--- src/rtl/instruction_decoder_if.sv ---
// Sequencer/datapath side bus of the nanoprocessor instruction decoder.
// No backpressure: pm_data is taken every edge; ir_valid qualifies every decoded control.
interface instruction_decoder_if;
    logic [7:0] pm_data;
    logic       alu_zero;
    logic       sync_reset;
    logic       jmp;
    logic       jmp_nz;
    logic [3:0] jmp_addr;
    logic       dont_jmp;
    logic [7:0] reg_en;
    logic [3:0] src_sel;
    logic [3:0] imm;
    logic       alu_en;
    logic [2:0] alu_func;
    logic       x_sel;
    logic       y_sel;
    logic       ir_valid;
    logic [7:0] ir;

    modport master (
        input  pm_data, alu_zero,
        output sync_reset, jmp, jmp_nz, jmp_addr, dont_jmp,
        output reg_en, src_sel, imm, alu_en, alu_func, x_sel, y_sel,
        output ir_valid, ir
    );

    modport slave (
        output pm_data, alu_zero,
        input  sync_reset, jmp, jmp_nz, jmp_addr, dont_jmp,
        input  reg_en, src_sel, imm, alu_en, alu_func, x_sel, y_sel,
        input  ir_valid, ir
    );
endinterface

--- src/rtl/instruction_decoder.sv ---
// Instruction register, decode, zero flag and reset synchronizer for the
// 8-bit nanoprocessor; a taken jump squashes the single shadow fetch.
module instruction_decoder #(
    parameter int SYNC_STAGES = 2
) (
    input  logic clk,
    input  logic reset_n,
    instruction_decoder_if.master bus
);
    localparam int STAGES = (SYNC_STAGES < 2) ? 2 : SYNC_STAGES;

    logic [STAGES-1:0] sync_ff;
    logic [7:0]        ir_q;
    logic              ir_valid_q;
    logic              zero_q;

    logic is_ldi, is_mov, is_alu, is_jmp, is_jnz, taken;

    logic       jmp_c, jmp_nz_c, alu_en_c, x_sel_c, y_sel_c;
    logic [7:0] reg_en_c;
    logic [3:0] src_sel_c;
    logic [2:0] alu_func_c;

    // Flops preset to 1 so sync_reset asserts the moment reset_n drops.
    always_ff @(posedge clk or negedge reset_n) begin
        if (!reset_n) sync_ff <= '1;
        else          sync_ff <= {sync_ff[STAGES-2:0], 1'b0};
    end

    assign bus.sync_reset = sync_ff[STAGES-1];

    assign is_ldi = ~ir_q[7];
    assign is_mov = (ir_q[7:6] == 2'b10);
    assign is_alu = (ir_q[7:5] == 3'b110);
    assign is_jmp = (ir_q[7:4] == 4'hE);
    assign is_jnz = (ir_q[7:4] == 4'hF);
    assign taken  = ir_valid_q & (is_jmp | (is_jnz & ~zero_q));

    always_ff @(posedge clk or negedge reset_n) begin
        if (!reset_n) begin
            ir_q       <= 8'h00;
            ir_valid_q <= 1'b0;
            zero_q     <= 1'b0;
        end else begin
            ir_q       <= bus.pm_data;
            ir_valid_q <= ~bus.sync_reset & ~taken;
            if (ir_valid_q && is_alu) zero_q <= bus.alu_zero;
        end
    end

    always_comb begin
        jmp_c      = 1'b0;
        jmp_nz_c   = 1'b0;
        alu_en_c   = 1'b0;
        x_sel_c    = 1'b0;
        y_sel_c    = 1'b0;
        reg_en_c   = 8'h00;
        src_sel_c  = 4'd0;
        alu_func_c = 3'd0;
        if (ir_valid_q) begin
            if (is_ldi) begin
                reg_en_c[ir_q[6:4]] = 1'b1;
                src_sel_c           = 4'd8;
            end else if (is_mov) begin
                reg_en_c[ir_q[5:3]] = 1'b1;
                src_sel_c           = {1'b0, ir_q[2:0]};
            end else if (is_alu) begin
                alu_en_c   = 1'b1;
                x_sel_c    = ir_q[4];
                y_sel_c    = ir_q[3];
                alu_func_c = ir_q[2:0];
            end else if (is_jmp) begin
                jmp_c = 1'b1;
            end else begin
                jmp_nz_c = 1'b1;
            end
        end
    end

    assign bus.jmp      = jmp_c;
    assign bus.jmp_nz   = jmp_nz_c;
    assign bus.jmp_addr = ir_q[3:0];
    assign bus.dont_jmp = zero_q;
    assign bus.reg_en   = reg_en_c;
    assign bus.src_sel  = src_sel_c;
    assign bus.imm      = ir_q[3:0];
    assign bus.alu_en   = alu_en_c;
    assign bus.alu_func = alu_func_c;
    assign bus.x_sel    = x_sel_c;
    assign bus.y_sel    = y_sel_c;
    assign bus.ir_valid = ir_valid_q;
    assign bus.ir       = ir_q;
endmodule

--- src/flat_wrapper.sv ---
// flat-port wrapper written by rule: the top's interface ports become plain ports
module instruction_decoder_flat 
#(
    parameter int SYNC_STAGES = 2
)
  (clk, reset_n, bus_pm_data, bus_alu_zero, bus_sync_reset, bus_jmp, bus_jmp_nz, bus_jmp_addr, bus_dont_jmp, bus_reg_en, bus_src_sel, bus_imm, bus_alu_en, bus_alu_func, bus_x_sel, bus_y_sel, bus_ir_valid, bus_ir);
  instruction_decoder_if bus_i ();
  input  logic clk;
  input  logic reset_n;
  input wire logic [$bits(bus_i.pm_data)-1:0] bus_pm_data;
  input wire logic [$bits(bus_i.alu_zero)-1:0] bus_alu_zero;
  output wire logic [$bits(bus_i.sync_reset)-1:0] bus_sync_reset;
  output wire logic [$bits(bus_i.jmp)-1:0] bus_jmp;
  output wire logic [$bits(bus_i.jmp_nz)-1:0] bus_jmp_nz;
  output wire logic [$bits(bus_i.jmp_addr)-1:0] bus_jmp_addr;
  output wire logic [$bits(bus_i.dont_jmp)-1:0] bus_dont_jmp;
  output wire logic [$bits(bus_i.reg_en)-1:0] bus_reg_en;
  output wire logic [$bits(bus_i.src_sel)-1:0] bus_src_sel;
  output wire logic [$bits(bus_i.imm)-1:0] bus_imm;
  output wire logic [$bits(bus_i.alu_en)-1:0] bus_alu_en;
  output wire logic [$bits(bus_i.alu_func)-1:0] bus_alu_func;
  output wire logic [$bits(bus_i.x_sel)-1:0] bus_x_sel;
  output wire logic [$bits(bus_i.y_sel)-1:0] bus_y_sel;
  output wire logic [$bits(bus_i.ir_valid)-1:0] bus_ir_valid;
  output wire logic [$bits(bus_i.ir)-1:0] bus_ir;
  assign bus_i.pm_data = bus_pm_data;
  assign bus_i.alu_zero = bus_alu_zero;
  assign bus_sync_reset = bus_i.sync_reset;
  assign bus_jmp = bus_i.jmp;
  assign bus_jmp_nz = bus_i.jmp_nz;
  assign bus_jmp_addr = bus_i.jmp_addr;
  assign bus_dont_jmp = bus_i.dont_jmp;
  assign bus_reg_en = bus_i.reg_en;
  assign bus_src_sel = bus_i.src_sel;
  assign bus_imm = bus_i.imm;
  assign bus_alu_en = bus_i.alu_en;
  assign bus_alu_func = bus_i.alu_func;
  assign bus_x_sel = bus_i.x_sel;
  assign bus_y_sel = bus_i.y_sel;
  assign bus_ir_valid = bus_i.ir_valid;
  assign bus_ir = bus_i.ir;
  instruction_decoder #(.SYNC_STAGES(SYNC_STAGES)) u_core (.clk(clk), .reset_n(reset_n), .bus(bus_i));
endmodule
--- config.mk ---
export PLATFORM = asap7
export DESIGN_NAME = instruction_decoder_flat
export DESIGN_NICKNAME = d
export VERILOG_FILES = /design/src/rtl/instruction_decoder_if.sv /design/src/rtl/instruction_decoder.sv /design/src/flat_wrapper.sv
export SDC_FILE = /design/constraint.sdc
export NUM_CORES = 1
export LEC_CHECK = 0
export ABC_AREA = 0
export BUFFER_PORTS_ARGS = -buffer_cell BUFx2_ASAP7_75t_R
export CORE_MARGIN = 1
export CORE_UTILIZATION = 48
export CORNER = TC
export CTS_CLUSTER_SIZE = 40
export DETAILED_ROUTE_END_ITERATION = 7
export PLACE_DENSITY_LB_ADDON = 0.05
export SLEW_MARGIN = 5
export SYNTH_ARGS = -nofsm -noshare
export SYNTH_HDL_FRONTEND = slang
export SYNTH_SLANG_ARGS = --single-unit
--- constraint.sdc ---
# times in ps, capacitances in fF
create_clock -name clk -period 460 [get_ports clk]
set_input_delay 46 -clock clk [delete_from_list [all_inputs] [get_ports clk]]
set_output_delay 46 -clock clk [all_outputs]
set_load 2 [all_outputs]
After elaboration in Yosys (flattened, before gate mapping)
Index checks and enable logic that the tools add are counted.

storage, ports and cells
  register bits = 12
  input bits = 11
  output and inout port bits = 39
  logic and storage cells = 58

operators by class
  magnitude comparators = 4
  eq/ne operators = 4
  muxes and demuxes = 36
  bitwise gates (word level) = 7
  reduce and logical (&&, ||, !) cells = 3

operators with widths
  kind                count
  $mux 1              24
  $mux 8              3
  $mux 3              5
  $eq 4x4->1 const B  2
  $lt 3x4->1 const B  2
  $mux 4              2
  $demux 1 s3         2
  $ge 3x1->1 const B  2
  $and 1x1->1         3
  $eq 3x3->1 const B  1
  $logic_and 1x1->1   3
  $not 1->1           3
  $eq 2x2->1 const B  1
  $or 1x1->1          1

Logic depth before layout (Yosys ltp)
Gate-level depths: netlist of run 1.

  depth in word-level cells = 7
  mapped depth = 4
  depth with buffers taken out = 3

Worst setup path before layout of run 1
Ideal clock, no wire load.

  path type = reg-to-output
  start = register u_core.ir_q[7] (netlist: u_core.bus.ir[7])
  end = output port bus_reg_en[5]
  arrival = 178.5 ps
  required time = 414.0 ps
  slack = 235.5 ps
  stages on the path, launching flop included = 5
  cell sequence = DFFASRHQNx1 > BUFx6f > NOR2x2 > AND4x1 > OA21x2

on the way
  cells in the longest elaborated chain, start to end = 4

ends and longest elaborated chain
  what                      RTL line                   source
  start: declaration        instruction_decoder.sv:13  logic [7:0] ir_q;
  start signal: assignment  instruction_decoder.sv:45  ir_q <= bus.pm_data;
  $eq 2x2->1                instruction_decoder.sv:33  assign is_mov = (ir_q[7:6] == 2'b10);
  $mux 8                    instruction_decoder.sv:64  end else if (is_mov) begin
  $mux 8 (*)                instruction_decoder.sv:61  if (is_ldi) begin
  $mux 8 (*)                instruction_decoder.sv:60  if (ir_valid_q) begin
  end: declaration          flat_wrapper.sv:17         output wire logic [$bits(bus_i.reg_en)-1:0] bus_reg_en;

Mark *: on every way between the ends. The rest lies on a longest branch, timed or not.

Final worst setup path of run 1
  start = register u_core.ir_q[5] (netlist: u_core.bus.ir[5])
  end = output port bus_reg_en[4]

on the way
  cells in the longest elaborated chain, start to end = 7
  elaborated cells on any way between the ends = 13

ends and longest elaborated chain
  what                                                                   RTL line                   source
  $lt 3x4->1 (not written as such) / $ge 3x1->1 (equally long branches)  instruction_decoder.sv:65  reg_en_c[ir_q[5:3]] = 1'b1;
  $logic_and 1x1->1 (not written as such)                                instruction_decoder.sv:65
  $mux 1 (not written as such)                                           instruction_decoder.sv:65
  $demux 1 s3                                                            instruction_decoder.sv:65
  $mux 8                                                                 instruction_decoder.sv:64
  $mux 8 (*)                                                             instruction_decoder.sv:61
  $mux 8 (*)                                                             instruction_decoder.sv:60

Marked as above.

==> run metrics, run 1 <==
Final Util 69.5%; R2R Setup Slk 233 ps; Slew Viols, Final 0; Final min period 311 ps; Seq cells post-synth 12; Worst EP arrival 265 ps; Worst VDD drop 1060 uV; Cells after DPL 165; P per Cell Area 4190 mW/mm^2; diode count 0; ANT nets after route 0; # hold bufs at CTS 0; layout overhead on the synthesized area 36.5%; Syn Inst Count 83; grt ovf 0; Synth Flop Type DFFASRHQNx1; Max transition margin 63.4%; LEAKAGE 0.0115 uW; Port Buffers 49; area leader, netlist DFFASRHQNx1; drt drc 0; vias per inst 5.26; post-DP HPWL 191 um; r2r worst-path depth 3; Post-CTS Resized 0; vias in the first global route 856; Hold/Removal Path Class primary input to async pin; DP Worst Slack 195 ps; Cell variety after synth 22; critical path fanouts, max 15; share of cells above drive strength 1 59.7%; Setup CP Type register to primary output; worst slew pin tran 117 ps; max cap viols 0; Worst Slack Setup Final 149 ps; drt wl/cell 1.28 um; Core Area 21.8 sq um; Die Span Y 6.81 um; number of detailed-route iterations in the first pass 2; Global Route Usage Sum 6.02%; largest net degree at the start of global routing 16; global placer's final weighted congestion 0.477; slowest stage delay, CP 104 ps; Clock Skew 2.49 ps; Via Count 883; # clock sinks 12; Cell Rows 17; CP Cell Sequence INVx2, AND4x1, OA211x2, BUFx2; Finished Layout Cells 168; TritonCTS clock tree built; top cells by count, synth 12 x DFFASRHQNx1, 10 x AND3x1, 9 x BUFx2, 9 x INVx1, 8 x AND2x2; RSZ-0062 raised after global routing false; Synth async-reset ratio 100%; Worst EP required 414 ps; sequential cell area fraction in the yosys report 41.0%; Hold Fails Final Rpt 0; IO Count 50; post-synth top area share 41.0%; FMAX 3220 MHz; slowest library cell on the worst path DFFASRHQNx1; global-route wire length before repair 352 um; total CTS buffers 3; number of setup violations in the final report 0; Netlist Area Pre-Place 11.1 sq um; fin nets 147; outcome complete, no violations; CTS clk-pin slew, worst paths 19 ps; initial DRC count 63; CTS Root Cell BUFx2; period utilisation layout 67.5%; htree depth 1; synthesized area per cell 0.134 sq um; Post-Route Setup TNS 0 ps; final WL 215 um; setup bufs post-CTS 0; Worst R2R End u_core.bus.dont_jmp; Final Power 63.5 uW; reg2reg start u_core.bus.ir[7]; Die Footprint 46.3 sq um; top-count cell post-synth DFFASRHQNx1; Die X 6.81 um; Synth warnings 1; CP Capture Type primary output; Area contributors post-synth DFFASRHQNx1 41%, AND3x1 7.9%, AND2x2 6.3%; maximum clock path buffer count 2; starting density of the core 50.9%; CP startpoint kind register; clock latency on the worst-skew pair 39 ps
## layout by cell type, fill, tap and decap left out, drive strengths merged, types with 4 or more instances in the layout
| master | Yosys | final |
|---|---|---|
| BUF | 12 | 52 |
| INV | 14 | 14 |
| DFFASRHQN | 12 | 12 |
| TIEHI | 1 | 12 |
| AND3 | 10 | 10 |
| AND2 | 8 | 8 |
| AND4 | 6 | 6 |
| OA21 | 5 | 5 |
| NOR2 | 5 | 5 |
| OA211 | 4 | 4 |
## cell type report
| type | instances | area, sq um |
|---|---|---|
| timing repair buffer | 49 | 3.57 |
| tie | 13 | 0.569 |
| tap | 34 | 0.991 |
| clock buffer | 3 | 0.219 |
| multi-input combinational | 43 | 4.52 |
| inverter | 14 | 0.729 |
| fill | 126 | 6.66 |
| sequential | 12 | 4.55 |
## report_power, final
group          switching [uW]  internal (uW)
combinational            9.49           8.52
sequential               3.54           26.8
clock                    8.41           6.72
## worst max-delay path: cells and delay by family (launching register included)
kind,cells,cell delay [ps]
AND/OR/NAND/NOR,1,35
AO/OA/AOI/OAI,1,26
buffers and inverters,2,59
flip-flops,1,104
## worst max-delay path by stage
| stage | from | to | slack [ps] |
|---|---|---|---|
| finish | u_core.bus.ir[5] | bus_reg_en[4] | 149 |
| global route | u_core.bus.ir[5] | bus_reg_en[4] | 139 |
| CTS | u_core.bus.ir[5] | bus_reg_en[4] | 150 |
| detailed placement | u_core.bus.ir[5] | bus_reg_en[4] | 195 |
| global placement | u_core.bus.ir[5] | bus_reg_en[4] | 197 |
| floorplan | u_core.bus.ir[7] | bus_reg_en[5] | 236 |
## routing by layer
layer | vias up | wire [um] | track usage [%]
M7 | - | 0 | 0
M6 | 0 | 0 | 0
M5 | 0 | 26 | 4.10
M4 | 34 | 25 | 2.67
M3 | 67 | 99 | 11.4
M2 | 434 | 63 | 11.7
M1 | 348 | - | -
## state kept, by name (all words and copies together), names as in the netlist
name                 count
u_core.bus.dont_jmp      1
u_core.bus.ir            8
u_core.bus.ir_valid      1
u_core.sync_ff           2
## cells by family after synthesis
| group | after synthesis | synth area share, % |
|---|---|---|
| AOI/OAI and AO/OA | 11 | 10.6 |
| buffers and inverters | 26 | 17.5 |
| DFF | 12 | 41.0 |
| other | 2 | 0.788 |
| and+or+nand+nor | 32 | 30.1 |
## through the flow
step / instance area [sq um] / hold WS (ps)
floorplan: 11.6 / 19.3
global placement: 14.9 / 48.0
detailed placement: 14.9 / 49.1
CTS: 15.1 / 4.30
global route: 15.1 / 2.56
finish: 15.1 / 4.27
Power figures use the tool's default switching activity.
==> run 2: changes to the inputs <==
--- a/config.mk
+++ b/config.mk
@@ -8,7 +8,7 @@
 export ABC_AREA = 0
 export BUFFER_PORTS_ARGS = -buffer_cell BUFx2_ASAP7_75t_R
 export CORE_MARGIN = 1
-export CORE_UTILIZATION = 48
+export CORE_UTILIZATION = 45
 export CORNER = TC
 export CTS_CLUSTER_SIZE = 40
 export DETAILED_ROUTE_END_ITERATION = 7
==> constraint.sdc (replaced) <==
# times in ps, capacitances in fF
create_clock -name clk -period 300 [get_ports clk]
set_input_delay 30 -clock clk [delete_from_list [all_inputs] [get_ports clk]]
set_output_delay 30 -clock clk [all_outputs]
set_load 2 [all_outputs]
==> run 2 against run 1 <==
  * Register-to-register slack got worse by 140 ps
  * Clock skew about the same
  * Power increased by 79%
  * Flip-flop and latch count unchanged
  * Global-route usage decreased by 0.11 points
  * Clock power increased by 140%
==> run metrics, run 2 (synthesis gave the netlist of run 1 again) <==
number of setup violations in the final report 0; Die Footprint 48.5 sq um; diode count 0; TritonCTS clock tree built; R2R Setup Slk 91 ps; number of detailed-route iterations in the first pass 3; layout overhead on the synthesized area 48.0%; drt wl/cell 1.24 um; M3 WL 110 um; IO Count 50; starting density of the core 46.5%; initial DRC count 26; FMAX 3680 MHz; final WL 227 um; vias in the first global route 887; uppermost layer routed M5; Worst Setup EP bus_src_sel[0]; vias per inst 5.04; commonest non-fill, non-tap cell in the layout BUFx2; CTS Root Cell BUFx2; post-DP HPWL 194 um; Worst VDD drop 2130 uV; htree depth 1; Hold Fails Final Rpt 0; Die X 6.97 um; most frequent cells in the layout 61 x BUFx2, 12 x DFFASRHQNx1, 12 x TIEHIx1, 10 x AND3x1, 9 x INVx1; Final min period 272 ps; Worst EP arrival 242 ps; outcome complete, no violations; period utilisation layout 90.6%; drt drc 0; CP Capture Type primary output; Setup CP Type register to primary output; CTS clk-pin slew, worst paths 21 ps; Port Buffers 49; Clock Skew 2.52 ps; Via Count 923; # clock sinks 12; reg2reg start u_core.bus.ir[6]; RSZ-0062 raised after global routing false; r2r worst-path depth 3; share of cells above drive strength 1 63.3%; fin nets 159; critical path fanouts, max 7; Global Route Usage Sum 5.91%; Core Area 23.9 sq um; Slew Viols, Final 0; grt ovf 0; global-route wire length before repair 376 um; largest net degree at the start of global routing 15; WL M4 18 um; max cap viols 0; maximum clock path buffer count 2; Max transition margin 72.9%; Worst R2R End u_core.bus.dont_jmp; global placer's final weighted congestion 0.471; worst setup path startpoint u_core.bus.ir[6]; Post-Route Setup TNS 0 ps; CP startpoint kind register; P per Cell Area 6900 mW/mm^2; Die Span Y 6.97 um; total CTS buffers 3; LEAKAGE 0.0129 uW; flip-flop count of the largest register after layout 8; Worst EP required 270 ps; WL M2 79 um; Hold/Removal Path Class primary input to async pin; worst slew pin tran 86.7 ps; Finished Layout Cells 183; Cells after DPL 168; ANT nets after route 0; Cell Rows 18; clock latency on the worst-skew pair 40 ps
## run 2: timing repair
action                     CTS  global route
hold endpoints to repair    20             0
setup endpoints to repair    0             3
setup buffers                0             2
resized for setup            0             0
hold buffers                 9             0
## run 2: layout make-up
class / instances / area [sq um]
clock buffers: 4 / 0.394
fillers: 146 / 7.46
inverters: 14 / 0.729
multi-input cells: 43 / 4.52
flip-flops and latches: 12 / 4.55
well taps: 36 / 1.05
tie cells: 13 / 0.569
repair buffers: 61 / 4.61
## run 2: how the worst min path moves through the flow
stage,slack (ps),depth (start not counted),startpoint,endpoint
floorplan,3,0,reset_n,u_core.sync_ff[0]
global placement,35,1,reset_n,u_core.bus.ir[2]
detailed placement,35,1,reset_n,u_core.bus.ir[1]
CTS,2,2,reset_n,u_core.bus.ir_valid
global route,2,2,reset_n,u_core.bus.ir_valid
finish,2,2,reset_n,u_core.bus.ir[0]
## run 2: through the flow
stage / area (sq um) / util [%] / hold slack, ps / setup WS (ps) / power (uW)
final: 16.4 / 68.7 / 1.93 / 28.1 / 113
after global placement: 15.1 / 63.1 / 34.9 / 57.3 / 75.3
after CTS: 16.1 / 67.5 / 2.34 / 7.54 / 113
after floorplan: 11.6 / - / 3.33 / 91.5 / 67.3
after detailed placement: 15.1 / 63.1 / 35.4 / 55.4 / 75.7
after global routing: 16.4 / 68.7 / 2.10 / 19.7 / 117
## run 2: critical path, stage by stage (launching register included)
cell and delay, ps:
DFFASRHQNx1 95, INVx4 19, OR3x2 51, NOR2x2 12, BUFx2 22
## run 2: layer usage
metal  track usage, %  up-vias
M6                  0        0
M7                  0        -
M5               3.74        0
M1                  -      373
M4               2.21       31
M2               11.3      458
M3               11.8       61
## run 2: report_power, final
part	total, uW	switching (uW)	internal (uW)
combinational	32.5	16.9	15.7
sequential	44.8	3.83	41.0
clock	36.0	14.7	21.3
